## src/rtl/fetch_unit_if.sv

```systemverilog
// ----------------------------------------------------------------------------
// fetch_unit_if
//
// Groups the three buses of the fetch stage into one bundle:
//   - instruction memory request/ack bus (imem_*)
//   - redirect pulse from the datapath (redirect_*)
//   - instruction delivery valid/ready bus (inst_*)
//
// Modports:
//   master : the fetch unit side (drives imem_req/addr and inst_*)
//   slave  : the environment side (memory + datapath)
// ----------------------------------------------------------------------------
interface fetch_unit_if;

  logic        imem_req;
  logic [31:0] imem_addr;
  logic        imem_ack;
  logic [31:0] imem_rdata;

  logic        redirect_valid;
  logic [31:0] redirect_pc;

  logic        inst_valid;
  logic        inst_ready;
  logic [31:0] inst_data;
  logic [31:0] inst_pc;

  modport master (
    output imem_req,
    output imem_addr,
    input  imem_ack,
    input  imem_rdata,
    input  redirect_valid,
    input  redirect_pc,
    output inst_valid,
    input  inst_ready,
    output inst_data,
    output inst_pc
  );

  modport slave (
    input  imem_req,
    input  imem_addr,
    output imem_ack,
    output imem_rdata,
    output redirect_valid,
    output redirect_pc,
    input  inst_valid,
    output inst_ready,
    input  inst_data,
    input  inst_pc
  );

endinterface

```

## src/rtl/fetch_unit.sv

```systemverilog
// ----------------------------------------------------------------------------
// fetch_unit
//
// Sequential instruction fetch stage. Issues one word fetch at a time to
// instruction memory, buffers returned words with their PCs in a DEPTH-entry
// FIFO and hands them to the datapath over valid/ready. A redirect flushes
// the FIFO and restarts fetching at the new target; a fetch that is still
// in flight at redirect time is completed against its old address and its
// data thrown away (DROP mode).
//
// Parameters:
//   DEPTH    : FIFO entries, power of two, >= 2
//   RESET_PC : first fetch address after reset
//
// Ports:
//   clk   : clock, all state updates on rising edge
//   rst_n : asynchronous active-low reset
//   bus   : fetch_unit_if.master (imem_*, redirect_*, inst_*)
//
// Mode FSM:
//   state      | meaning
//   -----------+---------------------------------------------------------
//   MODE_FETCH | normal fetching; acked words are pushed into the FIFO
//   MODE_DROP  | waiting out an in-flight fetch at the pre-redirect address;
//              | its ack is consumed and the data discarded
// ----------------------------------------------------------------------------
module fetch_unit #(
  parameter int unsigned DEPTH    = 4,
  parameter logic [31:0] RESET_PC = 32'h0000_0000
) (
  input  logic         clk,
  input  logic         rst_n,
  fetch_unit_if.master bus
);

  localparam int unsigned AW       = $clog2(DEPTH);
  localparam logic [AW:0] FULL_CNT = (AW+1)'(DEPTH);

  typedef enum logic {
    MODE_FETCH = 1'b0,
    MODE_DROP  = 1'b1
  } mode_t;

  mode_t         r_mode;
  mode_t         w_mode_nxt;

  // Low for the reset cycle so imem_req stays quiet until the first clock
  // after reset release, without taking a combinational path from rst_n.
  logic          r_run;

  logic [31:0]   r_fetch_pc;
  logic [31:0]   r_drop_addr;
  logic [AW:0]   r_count;
  logic [AW-1:0] r_wr_ptr;
  logic [AW-1:0] r_rd_ptr;
  logic [31:0]   r_fifo_pc   [DEPTH];
  logic [31:0]   r_fifo_data [DEPTH];

  logic          w_full;
  logic          w_req;
  logic          w_fire;
  logic          w_push;
  logic          w_pop;
  logic [31:0]   w_redirect_pc;

  // The request only looks at registered state. In FETCH a raised request
  // cannot drop before its ack because the count can only fall (pop) while
  // it is waiting.
  assign w_full        = (r_count == FULL_CNT);
  assign w_req         = r_run && ((r_mode == MODE_DROP) || !w_full);
  assign w_fire        = w_req && bus.imem_ack;
  assign w_push        = (r_mode == MODE_FETCH) && w_fire && !bus.redirect_valid;
  assign w_pop         = (r_count != '0) && bus.inst_ready;
  assign w_redirect_pc = bus.redirect_pc & 32'hFFFF_FFFC;

  assign bus.imem_req   = w_req;
  assign bus.imem_addr  = (r_mode == MODE_DROP) ? r_drop_addr : r_fetch_pc;
  assign bus.inst_valid = (r_count != '0);
  assign bus.inst_data  = r_fifo_data[r_rd_ptr];
  assign bus.inst_pc    = r_fifo_pc[r_rd_ptr];

  // --------------------------------------------------------------------------
  // Mode FSM
  // --------------------------------------------------------------------------
  always_ff @(posedge clk or negedge rst_n) begin
    if (!rst_n) begin
      r_mode <= MODE_FETCH;
      r_run  <= 1'b0;
    end else begin
      r_mode <= w_mode_nxt;
      r_run  <= 1'b1;
    end
  end

  always_comb begin
    w_mode_nxt = r_mode;
    case (r_mode)
      MODE_FETCH: begin
        // Only an unacked outstanding request needs to be waited out.
        if (bus.redirect_valid && w_req && !bus.imem_ack) begin
          w_mode_nxt = MODE_DROP;
        end
      end
      MODE_DROP: begin
        // Request is always high here; a further redirect only moves the
        // target, the pending ack still ends the drop.
        if (bus.imem_ack) begin
          w_mode_nxt = MODE_FETCH;
        end
      end
      default: w_mode_nxt = MODE_FETCH;
    endcase
  end

  // --------------------------------------------------------------------------
  // Fetch PC, drop address, FIFO
  // --------------------------------------------------------------------------
  always_ff @(posedge clk or negedge rst_n) begin
    if (!rst_n) begin
      r_fetch_pc  <= RESET_PC;
      r_drop_addr <= RESET_PC;
      r_count     <= '0;
      r_wr_ptr    <= '0;
      r_rd_ptr    <= '0;
      for (int i = 0; i < int'(DEPTH); i++) begin
        r_fifo_pc[i]   <= 32'h0;
        r_fifo_data[i] <= 32'h0;
      end
    end else if (bus.redirect_valid) begin
      // Flush wins over any same-cycle push or pop. A pop in this cycle is
      // still taken by the datapath; it just has no effect on our state.
      r_count    <= '0;
      r_wr_ptr   <= '0;
      r_rd_ptr   <= '0;
      r_fetch_pc <= w_redirect_pc;
      // Keep the address of the request on the bus if we are about to wait
      // it out; in DROP the held address must not move.
      if (r_mode == MODE_FETCH) begin
        r_drop_addr <= r_fetch_pc;
      end
    end else begin
      if (w_push) begin
        r_fifo_pc[r_wr_ptr]   <= r_fetch_pc;
        r_fifo_data[r_wr_ptr] <= bus.imem_rdata;
        r_wr_ptr              <= r_wr_ptr + AW'(1);
        r_fetch_pc            <= r_fetch_pc + 32'd4;
      end
      if (w_pop) begin
        r_rd_ptr <= r_rd_ptr + AW'(1);
      end
      case ({w_push, w_pop})
        2'b10:   r_count <= r_count + (AW+1)'(1);
        2'b01:   r_count <= r_count - (AW+1)'(1);
        default: r_count <= r_count;
      endcase
    end
  end

endmodule
```

## src/flat_wrapper.sv

```systemverilog
// flat-port wrapper written by rule: the top's interface ports become plain ports
module fetch_unit_flat 
#(
  parameter int unsigned DEPTH    = 4,
  parameter logic [31:0] RESET_PC = 32'h0000_0000
)
  (clk, rst_n, bus_imem_req, bus_imem_addr, bus_imem_ack, bus_imem_rdata, bus_redirect_valid, bus_redirect_pc, bus_inst_valid, bus_inst_ready, bus_inst_data, bus_inst_pc);
  fetch_unit_if bus_i ();
  input  logic clk;
  input  logic rst_n;
  output wire logic [$bits(bus_i.imem_req)-1:0] bus_imem_req;
  output wire logic [$bits(bus_i.imem_addr)-1:0] bus_imem_addr;
  input wire logic [$bits(bus_i.imem_ack)-1:0] bus_imem_ack;
  input wire logic [$bits(bus_i.imem_rdata)-1:0] bus_imem_rdata;
  input wire logic [$bits(bus_i.redirect_valid)-1:0] bus_redirect_valid;
  input wire logic [$bits(bus_i.redirect_pc)-1:0] bus_redirect_pc;
  output wire logic [$bits(bus_i.inst_valid)-1:0] bus_inst_valid;
  input wire logic [$bits(bus_i.inst_ready)-1:0] bus_inst_ready;
  output wire logic [$bits(bus_i.inst_data)-1:0] bus_inst_data;
  output wire logic [$bits(bus_i.inst_pc)-1:0] bus_inst_pc;
  assign bus_imem_req = bus_i.imem_req;
  assign bus_imem_addr = bus_i.imem_addr;
  assign bus_i.imem_ack = bus_imem_ack;
  assign bus_i.imem_rdata = bus_imem_rdata;
  assign bus_i.redirect_valid = bus_redirect_valid;
  assign bus_i.redirect_pc = bus_redirect_pc;
  assign bus_inst_valid = bus_i.inst_valid;
  assign bus_i.inst_ready = bus_inst_ready;
  assign bus_inst_data = bus_i.inst_data;
  assign bus_inst_pc = bus_i.inst_pc;
  fetch_unit #(.DEPTH(DEPTH), .RESET_PC(RESET_PC)) u_core (.clk(clk), .rst_n(rst_n), .bus(bus_i));
endmodule
```

## config.mk

```make
export PLATFORM = ihp-sg13g2
export DESIGN_NAME = fetch_unit_flat
export DESIGN_NICKNAME = d
export VERILOG_FILES = /design/src/rtl/fetch_unit_if.sv /design/src/rtl/fetch_unit.sv /design/src/flat_wrapper.sv
export SDC_FILE = /design/constraint.sdc
export NUM_CORES = 1
export LEC_CHECK = 0
export BUFFER_PORTS_ARGS = -buffer_cell sg13g2_buf_2
export CORE_ASPECT_RATIO = 1.25
export CORE_MARGIN = 17
export CORE_UTILIZATION = 55
export DETAILED_ROUTE_END_ITERATION = 12
export GPL_TIMING_DRIVEN = 1
export PLACE_DENSITY = 0.78
export RECOVER_POWER = 100
export SETUP_SLACK_MARGIN = 0.15
export SLEW_MARGIN = 10
export SYNTH_ARGS = -nofsm -noshare
export SYNTH_HDL_FRONTEND = slang
export SYNTH_SLANG_ARGS = --single-unit
```

## constraint.sdc

```tcl
create_clock -name clk -period 1.4 [get_ports clk]
set_input_delay 0.21 -clock clk [delete_from_list [all_inputs] [get_ports clk]]
set_output_delay 0.21 -clock clk [all_outputs]
set_load 0.05 [all_outputs]
```

# Yosys cells after proc, flatten, opt, wreduce, memory -nomap -nowiden
# Index checks and enable logic that the tools add are counted.
[word_totals]
inputBits = 69
elab_cells = 69
reg_bits = 329
out_inout_bits = 98
[op_classes]
add_sub_neg = 5
order_cmp = 3
reduce_logical = 17
mux = 22
n_eq_ne = 3
bitwise_logic = 4
[ops]
columns = ["op", "n"]
rows = [
  ["$bwmux W128", 2],
  ["$mux W32", 8],
  ["$bmux W32 S2", 2],
  ["$demux W32 S2", 1],
  ["$add A32 B3 Y32 const B", 1],
  ["$logic_and A1 B1 Y1", 8],
  ["$mux W2", 4],
  ["$ge A3 B3 Y1 const B", 2],
  ["$not A2 Y3", 2],
  ["$pmux W3 S2", 1],
  ["$reduce_bool A3 Y1", 2],
  ["$add A2 B1 Y2 const B", 2],
  ["$reduce_bool A2 Y1", 2],
  ["$add A3 B1 Y3 const B", 1],
  ["$eq A3 B3 Y1 const B", 1],
  ["$logic_not A1 Y1", 3],
  ["$lt A3 B1 Y1 const B", 1],
  ["$mux W3", 1],
  ["$sub A3 B1 Y3 const B", 1],
  ["$eq A2 B1 Y1 const B", 1],
  ["$eq A2 B2 Y1 const B", 1],
  ["$mux W1", 2],
  ["$not A1 Y1", 2],
  ["$pmux W1 S2", 1],
  ["2 further kinds", 2],
]

# Longest topological paths before layout
# Gate-level depths: netlist (run 1).
[logic_depth]
depth_word = 10
depth_mapped = 10
depth_no_buf = 5

# Worst setup path after synthesis (run 1)
# OpenSTA, ideal clock, no wires.
[synth_path]
path_kind = "register -> register"
from = "register u_core.r_mode"
to = "register u_core.r_fifo_pc[77] in the netlist's numbering"
n_path_buf = 5
required_time_ns = 1.278
path_stages_with_launch = 10
path_slack_ns = 0.160
t_arrival_ns = 1.118
path_cell_list = "dfrbpq_1 -> buf_4 -> nand3b_1 -> a21o_1 -> buf_4 -> buf_8 -> nor4_2 -> buf_8 -> buf_16 -> mux2_1"
[synth_between]
elab_chain_len = 6
word_cells_on_any_way = 7
classes_between = "bitwise (1); reduce/logical (6)"
[synth_rtl]
columns = ["item", "line", "text"]
rows = [
  ["start, declared", "fetch_unit.sv:44", "mode_t r_mode;"],
  ["start signal, assigned", "fetch_unit.sv:90", "r_mode <= w_mode_nxt;"],
  ["$logic_or A1 B1 Y1", "fetch_unit.sv:70", "assign w_req = r_run && ((r_mode == MODE_DROP) || !w_full);"],
  ["$logic_and A1 B1 Y1", "fetch_unit.sv:70", ""],
  ["$logic_and A1 B1 Y1", "fetch_unit.sv:71", "assign w_fire = w_req && bus.imem_ack;"],
  ["$logic_and A1 B1 Y1 * (2 in a row)", "fetch_unit.sv:72", "assign w_push = (r_mode == MODE_FETCH) && w_fire && !bus.redirect_valid;"],
  ["$reduce_and A2 Y1 (no source line) *", "n/a", ""],
  ["end signal, assigned by index", "fetch_unit.sv:143", "r_fifo_pc[r_wr_ptr] <= r_fetch_pc;"],
  ["end, declared", "fetch_unit.sv:56", "logic [31:0] r_fifo_pc [DEPTH];"],
]
# Mark *: on every way between the ends. The rest lies on a longest branch, timed or not.
# A chain may end at the register's enable or synchronous reset.

# Worst setup path after layout (run 1)
[layout_path]
from = "register u_core.r_mode"
to = "register u_core.r_fifo_data[17] in the netlist's numbering"
[layout_between]
elab_chain_len = 6
word_cells_on_any_way = 7
classes_between = "bitwise (1); reduce/logical (6)"
[layout_rtl]
columns = ["item", "line", "text"]
rows = [
  ["$logic_or A1 B1 Y1", "fetch_unit.sv:70", ""],
  ["$logic_and A1 B1 Y1", "fetch_unit.sv:70", ""],
  ["$logic_and A1 B1 Y1", "fetch_unit.sv:71", ""],
  ["$logic_and A1 B1 Y1 * (2 in a row)", "fetch_unit.sv:72", ""],
  ["$reduce_and A2 Y1 (no source line) *", "n/a", ""],
  ["end signal, assigned by index", "fetch_unit.sv:144", "r_fifo_data[r_wr_ptr] <= bus.imem_rdata;"],
  ["end, declared", "fetch_unit.sv:57", "logic [31:0] r_fifo_data [DEPTH];"],
]
# Marks and branches as above.

==> flow_summary.json, run 1 <==
{
  "status": "finished, final reports clean",
  "cap_violations": 0,
  "rsz0062_at_grt": "true",
  "ys_types": 32,
  "clk_pin_slew_worst_paths_ns": 0.03,
  "ys_top_cells_by_area": "dfrbpq_1 (57%), mux2_1 (20%), mux4_1 (8.6%), buf_8 (2.4%), o21ai_1 (1.4%)",
  "drc_errors": 0,
  "die_area_mm2": 0.0664,
  "final.setup_skew_ns": 0.00905,
  "netlist_area_mm2": 0.0275,
  "htree_levels": 3,
  "drt-wirelength-per-cell_um": 37.8,
  "grt_use_total_pct": 9.70,
  "gp_congestion": 0.509,
  "synth_compound_area_share_pct": 1.68,
  "drv_fanout": 0,
  "layout_commonest_cell": "dfrbpq_1",
  "grt_pass1_wl_um": 75700,
  "synth_seq_cells": 319,
  "cts_buffers": 49,
  "synthesis.instances": 1016,
  "fp.dieH_um": 284,
  "min_period_over_period_pct": 99.8,
  "vias_per_cell": 6.89,
  "stdcell_count": 1390,
  "reg2reg_from": "u_core.r_mode$_DFF_PN0_",
  "core_area_mm2": 0.0489,
  "antenna_found_initial": 0,
  "fin_crit_ns": 1.40,
  "p_per_area_mw_per_mm2": 764,
  "rrSetupSlack_ns": 0.003,
  "hp-class": "input pin to flop",
  "final_cell_mix": "dfrbpq_1 (310), mux2_1 (293), buf_1 (127)",
  "crit_arrival_ns": 1.58,
  "numPortBuffers": 162,
  "io_pins": 167,
  "final_max_slew_viol_count": 0,
  "cts_root_buffer": "buf_8",
  "setup_violations": 0,
  "worstSetupPathType": "flop to flop",
  "ir_drop_mv": 11.9,
  "drt_wl_total_um": 52600,
  "yosysWarnings": 1,
  "postRouteAntennaNets": 0,
  "clk_latency_ns": 0.31,
  "cts_tree": "built",
  "hold_violations": 0,
  "grt_max_degree": 9,
  "tightest_slew_ns": 0.306,
  "setup.worst_path.start": "u_core.r_mode$_DFF_PN0_",
  "startpoint_type": "flop",
  "synth_comb_area_leader": "multiplexers",
  "num_antenna_cells": 0,
  "critPathMaxFanout": 8,
  "dp_cells": 1278,
  "first_pass_iters": 4,
  "cts_max_path_buffers": 3,
  "rr_worst_depth": 7,
  "synth_largest_area_cell": "dfrbpq_1",
  "rows": 65,
  "hold_buffers": 0,
  "pre_cts_ws_ns": -0.0465,
  "synth_top_cell_area_share_pct": 56.9,
  "num_vias": 9578,
  "min_from": "bus_imem_ack",
  "syn_area_per_cell_um2": 27.0,
  "drive_above_1_share_pct": 28.3,
  "drt_iter0_drc": 559,
  "utilization_pct": 73.1,
  "area_growth_pct": 30.2,
  "p_leak_uw": 1.25,
  "die_w_um": 234,
  "overflow": 0,
  "initial_core_util_pct": 56.1,
  "synthSimpleGateAreaFrac_pct": 5.23,
  "synth.mux.area_fraction_pct": 28.2,
  "n_tap_cell": 0,
  "fmax_mhz": 716,
  "dp_hpwl_um": 35700,
  "holdPathStages": 2,
  "required_ns": 1.58,
  "ys_seq_area_share_pct": 56.9,
  "yosys.area_share.xor_xnor_pct": 1.74,
  "setup_ws_ns": 0.00293,
  "grt_pass1_vias": 10192,
  "worst_setup_path_end_kind": "flop",
  "nets": 1460,
  "slew_headroom_pct": 87.8,
  "cts_sinks": 319
}
[layer usage]
metal   routed length, um  track usage [%]  up-vias
Metal1                  -                -     4752
Metal4               1470            0.117        2
Metal2              29300             24.9     4609
Metal5                  1                0        -
Metal3              21800             14.8      215
[worst paths after layout]
check                                                      to
max                        u_core.r_fifo_data[17]$_DFFE_PN0P_
min                                   u_core.r_mode$_DFF_PN0_
max reg2reg                u_core.r_fifo_data[17]$_DFFE_PN0P_
min reg2reg                 u_core.r_drop_addr[1]$_DFFE_PN0P_
max in group asynchronous  u_core.r_drop_addr[26]$_DFFE_PN0P_
min in group asynchronous  u_core.r_fifo_data[18]$_DFFE_PN0P_
[what timing repair did]
item	4_1_cts	5_1_grt
endpoints found under the setup margin	324	360
setup buffers	26	36
pin swaps	7	41
gates resized for setup	242	183
[through the flow]
stage | TNS [ns] | hold WS [ns] | area (um^2) | power [uW]
after floorplan | 0 | 0.253 | 27500 | 17700
after global placement | -0.751 | 0.262 | 29500 | 18900
after detailed placement | -1.74 | 0.265 | 29500 | 19000
after CTS | 0 | 0.0240 | 33900 | 26700
after global routing | -9.03 | 0.0126 | 35800 | 28100
final | 0 | 0.0561 | 35800 | 27300
[where the power goes]
group	switching (uW)	internal (uW)	total, uW
clock	2560	4610	7170
sequential	514	14100	14600
combinational	2540	2970	5510
[flip-flops by register name, indices dropped and copies added, names as in the netlist]
register / count
u_core.r_fifo_data: 128
u_core.r_rd_ptr: 2
u_core.r_drop_addr: 32
u_core.r_wr_ptr: 2
u_core.r_mode: 1
u_core.r_run: 1
u_core.r_count: 3
u_core.r_fifo_pc: 120
u_core.r_fetch_pc: 30
[final cells by class]
class | count | area [um^2]
clock inverter | 1 | 5.44
clock buffer | 49 | 2030
sequential | 319 | 15600
timing repair buffer | 428 | 7780
multi-input combinational | 580 | 10200
fill | 1708 | 13200
tie | 3 | 21.8
inverter | 10 | 61.7
[synthesized netlist by cell type (all sizes together)]
cell	number
nand2b	2
tiehi	1
nor3	3
a21o	2
dfrbpq	319
a21oi	5
and2	9
mux4	62
nand4	8
and4	5
nor4	23
nand2	53
nor2	8
mux2	296
nand3	12
tielo	1
nor2b	5
xnor2	25
or3	2
or4	3
o21ai	43
and3	2
buf	105
or2	2
inv	10
xor2	8
nand3b	2
[kinds of logic after synthesis]
family / count (synthesis)
other: 2
xor gates and xnor gates: 33
buffers and inverters: 115
muxes: 358
DFF: 319
and+or+nand+nor: 139
AOI/OAI and AO/OA: 50
[critical path, stage by stage, from the launching register on]
cell and delay (ns):
dfrbpq_2 0.19, nand3b_1 0.16, a21o_2 0.25, or4_1 0.24, buf_8 0.11, buf_16 0.09
buf_16 0.09, mux2_1 0.14
No activity file was read; power rests on OpenSTA's default activity.
==> run 2, diff against run 1 <==
--- a/config.mk
+++ b/config.mk
@@ -5,6 +5,7 @@
 export SDC_FILE = /design/constraint.sdc
 export NUM_CORES = 1
 export LEC_CHECK = 0
+export ABC_AREA = 1
 export BUFFER_PORTS_ARGS = -buffer_cell sg13g2_buf_2
 export CORE_ASPECT_RATIO = 1.25
 export CORE_MARGIN = 17
==> flow_summary.json, run 2 <==
{
  "startpoint_type": "flop",
  "rsz0062_at_grt": "true",
  "synth_largest_area_cell": "dfrbpq_1",
  "drt-wirelength-per-cell_um": 41.5,
  "p_per_area_mw_per_mm2": 843,
  "antenna_found_initial": 0,
  "cts_root_buffer": "buf_8",
  "design_area_mm2": 0.0421,
  "n_tap_cell": 0,
  "place_area_mm2": 0.0301,
  "drt_wl_total_um": 90400,
  "ys_top_cells_by_area": "dfrbpq_1 (59%), nand2_1 (11%), o21ai_1 (9.7%), a21oi_1 (6.7%), buf_1 (3.4%)",
  "htree_levels": 3,
  "largest-register": "u_core.r_fifo_data",
  "io_pins": 167,
  "reg_top3": "u_core.r_fifo_data (128), u_core.r_fifo_pc (120), u_core.r_drop_addr (32)",
  "cts_sinks": 319,
  "clk_latency_ns": 0.31,
  "tightest_slew_ns": 0.305,
  "synth_flop_cell": "dfrbpq_1",
  "cts_tree": "built",
  "power_uw": 35500,
  "first_pass_iters": 5,
  "setup_ws_ns": -1.02,
  "fp.dieH_um": 280,
  "ys_seq_area_share_pct": 58.7,
  "initial_core_util_pct": 56.0,
  "crit_arrival_ns": 2.61,
  "postRouteAntennaNets": 0,
  "slowest_delay_ns": 0.19,
  "fin_crit_ns": 2.42,
  "ys_types": 22,
  "cts_max_path_buffers": 3,
  "syn_area_per_cell_um2": 16.1,
  "ys_top_cells_by_count": "nand2_1 (417), dfrbpq_1 (319), o21ai_1 (283)",
  "drv_fanout": 0,
  "setup_violations": 385,
  "slew_headroom_pct": 87.9,
  "worstSetupPathType": "flop to flop",
  "fmax_mhz": 413,
  "synthesis.instances": 1655,
  "cp_common_cell": "nor3_2",
  "gp_congestion": 0.528,
  "grt_pass1_wl_um": 103000,
  "path_delay_family": "simple AND/OR/NAND/NOR gates",
  "core_area_mm2": 0.0475,
  "area_growth_pct": 58.3,
  "clk_pin_slew_worst_paths_ns": 0.03,
  "grt_pass1_vias": 14180,
  "die_area_mm2": 0.0646,
  "slowest_stage": "nand4_1",
  "numPortBuffers": 162,
  "vias_per_cell": 7.63,
  "worst_setup_path_end_kind": "flop",
  "synth_top_cell_area_share_pct": 58.7,
  "overflow": 0,
  "violations": "negative setup slack",
  "yosysWarnings": 1,
  "grt_use_total_pct": 13.5,
  "cap_violations": 0,
  "critPathMaxFanout": 4,
  "synth.most_common_cell": "nand2_1",
  "nets": 2251,
  "drc_errors": 0,
  "largest_reg_flops": 128,
  "hp-class": "input pin to flop",
  "hold_violations": 0,
  "grt_max_degree": 9,
  "cp_num_buf_inv": 2,
  "cp_cell_sequence": "nand3_1, nor3_2, nand4_1, nor3_2, nand4_1, buf_2, nor3_2, nand4_1, nor3_2, nand4_1, nor3_2, buf_2, nand3_1, nand2_1, nand3_1, nand2_1, nand2_2",
  "ir_drop_mv": 17.2,
  "layout_commonest_cell": "dfrbpq_1",
  "final_max_slew_viol_count": 0,
  "dp_hpwl_um": 41800,
  "synth_seq_cells": 319,
  "num_vias": 16639,
  "rows": 64,
  "die_w_um": 231,
  "num_antenna_cells": 0,
  "status": "finished, violations left",
  "drive_above_1_share_pct": 38.6,
  "required_ns": 1.59,
  "drt_iter0_drc": 2068,
  "netlist_area_mm2": 0.0266,
  "cts_buffers": 49,
  "min_period_over_period_pct": 173,
  "hold_buffers": 0,
  "p_leak_uw": 0.927,
  "final.setup_skew_ns": 0.00941,
  "final_cell_mix": "dfrbpq_1 (313), nand2_1 (312), o21ai_1 (283)"
}
## run 2: cell count changes after synthesis, moves of 62 or more
cell and delta:
o21ai_1 +240, nor2_1 +71, inv_1 +69, buf_1 +89, a22oi_1 +80, a21oi_1 +192, mux2_1 -296, mux4_1 -62
nand2_1 +364
## run 2: stage by stage
| step | hold WS, ns | TNS, ns | worst slack, ns | util [%] | cells |
|---|---|---|---|---|---|
| after floorplan | 0.257 | -8.14 | -0.906 | - | 1656 |
| after global placement | 0.266 | -6.04 | -0.669 | 63.3 | 2016 |
| after detailed placement | 0.275 | -7.31 | -0.764 | 63.3 | 2016 |
| after CTS | 0.0483 | -8.86 | -0.746 | 79.3 | 2131 |
| after global routing | 0.0435 | -76.91 | -1.12 | 88.7 | 2181 |
| final | 0.0684 | -50.64 | -1.02 | 88.7 | 2181 |
## run 2: per-layer routing
metal / wire (um) / track usage [%] / share of wire (%) / up-vias
Metal3: 33200 / 18.2 / 37 / 1573
Metal1: - / - / - / 6921
Metal4: 12800 / 1.12 / 14 / 40
Metal5: 161 / 0 / 0.18 / -
Metal2: 44200 / 37.0 / 49 / 8105
## run 2: cell families after synthesis
kind of cell,synth area share (%)
xor gates and xnor gates,0.327
and+or+nand+nor,15.5
other,0.0546
AOI/OAI and AO/OA,19.9
buffers and inverters,5.44
DFF,58.7
## run 2: path summary, 6_finish.rpt
kind                                              startpoint                                 end  slack, ns  cells after the start
setup / recovery            u_core.r_fetch_pc[4]$_DFFE_PN0P_   u_core.r_fetch_pc[31]$_DFFE_PN0P_      -1.02                     17
hold / removal                            bus_redirect_pc[5]    u_core.r_fetch_pc[5]$_DFFE_PN0P_       0.07                      3
setup reg to reg            u_core.r_fetch_pc[4]$_DFFE_PN0P_   u_core.r_fetch_pc[31]$_DFFE_PN0P_      -1.02                     17
hold reg to reg            u_core.r_drop_addr[0]$_DFFE_PN0P_   u_core.r_drop_addr[0]$_DFFE_PN0P_       0.28                      1
max in group asynchronous                              rst_n  u_core.r_drop_addr[11]$_DFFE_PN0P_       0.16                      4
min in group asynchronous                              rst_n   u_core.r_fifo_pc[101]$_DFFE_PN0P_       0.30                      1
## run 2: final cells by class
type,count,area (um^2)
inverters,83,523
clock buffers,49,2030
clock inverters,1,5.44
repair buffers,606,12900
fillers,1100,5370
tie cells,3,21.8
flip-flops and latches,319,15600
multi-input cells,1120,11000
## run 2: repair_timing
| action | CTS | global route |
|---|---|---|
| endpoints found under the setup margin | 345 | 403 |
| setup buffers | 65 | 50 |
| endpoints found under the hold margin | 0 | 0 |
| gates resized for setup | 652 | 500 |
| pin swaps | 99 | 108 |
## run 2: report_power, final
part | switching, uW | internal [uW]
Combinational | 6540 | 5860
Sequential | 964 | 14700
Clock | 2860 | 4620
## run 2: worst register-to-register path: stages, from the launching register on
cell and delay [ns]:
dfrbpq_1 0.18, nand3_1 0.14, nor3_2 0.13, nand4_1 0.19
nor3_2 0.15, nand4_1 0.16, buf_2 0.13, nor3_2 0.09
nand4_1 0.19, nor3_2 0.17, nand4_1 0.18, nor3_2 0.12
buf_2 0.13, nand3_1 0.10, nand2_1 0.06, nand3_1 0.08
nand2_1 0.06, nand2_2 0.05
==> run 3, diff against run 2 <==
--- a/config.mk
+++ b/config.mk
@@ -7,12 +7,14 @@
 export LEC_CHECK = 0
 export ABC_AREA = 1
 export BUFFER_PORTS_ARGS = -buffer_cell sg13g2_buf_2
+export CELL_PAD_IN_SITES_DETAIL_PLACEMENT = 0
+export CELL_PAD_IN_SITES_GLOBAL_PLACEMENT = 1
 export CORE_ASPECT_RATIO = 1.25
 export CORE_MARGIN = 17
-export CORE_UTILIZATION = 55
+export CORE_UTILIZATION = 47
 export DETAILED_ROUTE_END_ITERATION = 12
 export GPL_TIMING_DRIVEN = 1
-export PLACE_DENSITY = 0.78
+export PLACE_DENSITY_LB_ADDON = 0.1
 export RECOVER_POWER = 100
 export SETUP_SLACK_MARGIN = 0.15
 export SLEW_MARGIN = 10
==> flow_summary.json, run 3 (synthesis gave the netlist of run 2 again) <==
{
  "final_cell_mix": "dfrbpq_1 (316), o21ai_1 (283), nand2_1 (272)",
  "slew_headroom_pct": 88.9,
  "largest_reg_flops": 128,
  "largest-register": "u_core.r_fifo_data",
  "drt_wl_total_um": 64800,
  "nets": 2269,
  "clk_pin_slew_worst_paths_ns": 0.02,
  "first_pass_iters": 4,
  "dp_hpwl_um": 42400,
  "worst_hold_slack_ns": 0.0773,
  "final.setup_skew_ns": 0.0112,
  "stdcell_count": 2199,
  "setup_ws_ns": -0.930,
  "vias_per_cell": 6.36,
  "hold_violations": 0,
  "final_max_slew_viol_count": 0,
  "drv_fanout": 0,
  "initial_core_util_pct": 48.1,
  "fp.dieH_um": 300,
  "worstSetupPathType": "flop to flop",
  "die_area_mm2": 0.0740,
  "slowest_delay_ns": 0.18,
  "n_tap_cell": 0,
  "tightest_slew_ns": 0.279,
  "cap_violations": 0,
  "startpoint_type": "flop",
  "slowest_stage": "dfrbpq_1",
  "drc_errors": 0,
  "fmax_mhz": 429,
  "cts_max_path_buffers": 3,
  "antenna_found_initial": 0,
  "status": "finished, violations left",
  "setup_violations": 304,
  "overflow": 0,
  "numPortBuffers": 162,
  "min_period_over_period_pct": 166,
  "rsz0062_at_grt": "true",
  "grt_max_degree": 9,
  "p_leak_uw": 1.34,
  "drive_above_1_share_pct": 37.1,
  "area_growth_pct": 56.3,
  "cts_root_buffer": "buf_8",
  "hold_buffers": 0,
  "pre_cts_ws_ns": -0.746,
  "drt-wirelength-per-cell_um": 29.5,
  "required_ns": 1.58,
  "violations": "negative setup slack",
  "grt_pass1_vias": 13642,
  "rows": 69,
  "dp_cells": 2016,
  "io_pins": 167,
  "p_per_area_mw_per_mm2": 816,
  "crit_arrival_ns": 2.51,
  "postRouteAntennaNets": 0,
  "cts_sinks": 319,
  "layout_commonest_cell": "dfrbpq_1",
  "fin_crit_ns": 2.33,
  "num_antenna_cells": 0,
  "num_vias": 13975,
  "htree_levels": 3,
  "cts_buffers": 49,
  "utilization_pct": 75.1,
  "grt_use_total_pct": 10.3,
  "reg_top3": "u_core.r_fifo_data (128), u_core.r_fifo_pc (120), u_core.r_drop_addr (32)",
  "die_w_um": 247,
  "clk_latency_ns": 0.31,
  "core_area_mm2": 0.0553,
  "drt_iter0_drc": 801,
  "gp_congestion": 0.512,
  "ir_drop_mv": 18.4,
  "hp-class": "input pin to flop",
  "cp_common_cell": "buf_1",
  "grt_pass1_wl_um": 91600,
  "worst_setup_path_end_kind": "flop",
  "critPathMaxFanout": 3,
  "cts_tree": "built"
}
-- run 3: changes by cell type in the layout (fill, tap and decap cells not counted), sizes merged --
| cell | change |
|---|---|
| buf | +17 |
| dlygate4sd1 | +1 |
-- run 3: area by class of cell --
class,count,area [um^2]
inverters,83,513
clock inverters,1,5.44
tie cells,3,21.8
repair buffers,624,12500
multi-input cells,1120,10900
clock buffers,49,2030
flip-flops and latches,319,15600
fillers,2193,13800
-- run 3: metal layers --
metal | vias up | GRT usage (%) | wire (um)
Metal5 | - | 0 | 0
Metal4 | 0 | 0.118 | 2030
Metal3 | 383 | 16.4 | 27100
Metal1 | 6950 | - | -
Metal2 | 6642 | 25.9 | 35600
-- run 3: final timing paths --
path | from | endpoint | slack [ns] | cells after the start
min reg2reg | u_core.r_fifo_data[70]$_DFFE_PN0P_ | u_core.r_fifo_data[70]$_DFFE_PN0P_ | 0.29 | 2
max | u_core.r_fetch_pc[2]$_DFFE_PN0P_ | u_core.r_fetch_pc[5]$_DFFE_PN0P_ | -0.93 | 29
max in group asynchronous | rst_n | u_core.r_fifo_data[40]$_DFFE_PN0P_ | 0.35 | 4
max reg2reg | u_core.r_fetch_pc[2]$_DFFE_PN0P_ | u_core.r_fetch_pc[5]$_DFFE_PN0P_ | -0.93 | 29
min in group asynchronous | rst_n | u_core.r_drop_addr[7]$_DFFE_PN0P_ | 0.39 | 2
min | bus_redirect_pc[2] | u_core.r_fetch_pc[2]$_DFFE_PN0P_ | 0.08 | 3
-- run 3: worst max-delay path, delay by kind of cell (launching register included) --
| family | cells | cell delay (ns) |
|---|---|---|
| AND/OR/NAND/NOR | 4 | 0.29 |
| buffers and inverters | 24 | 1.66 |
| AO/OA/AOI/OAI | 1 | 0.06 |
| flip-flops | 1 | 0.18 |
-- run 3: what timing repair did --
action / CTS / global route
gates resized for setup: 607 / 462
pin swaps: 89 / 90
setup endpoints to repair: 295 / 400
setup buffers: 70 / 63
-- run 3: power by group --
part           total (uW)  switching (uW)  internal (uW)
Combinational       11300            5710           5600
Clock                7210            2600           4610
Sequential          15400             744          14700
Total               33900            9050          24900
-- run 3: metrics by stage --
step	instance area, um^2	power (uW)	TNS [ns]
after CTS	37200	33200	-11.98
after global routing	41600	35100	-63.20
final	41600	33900	-22.89
after floorplan	26900	19500	-8.14
after detailed placement	30100	22100	-9.05
after global placement	30100	22000	-8.96
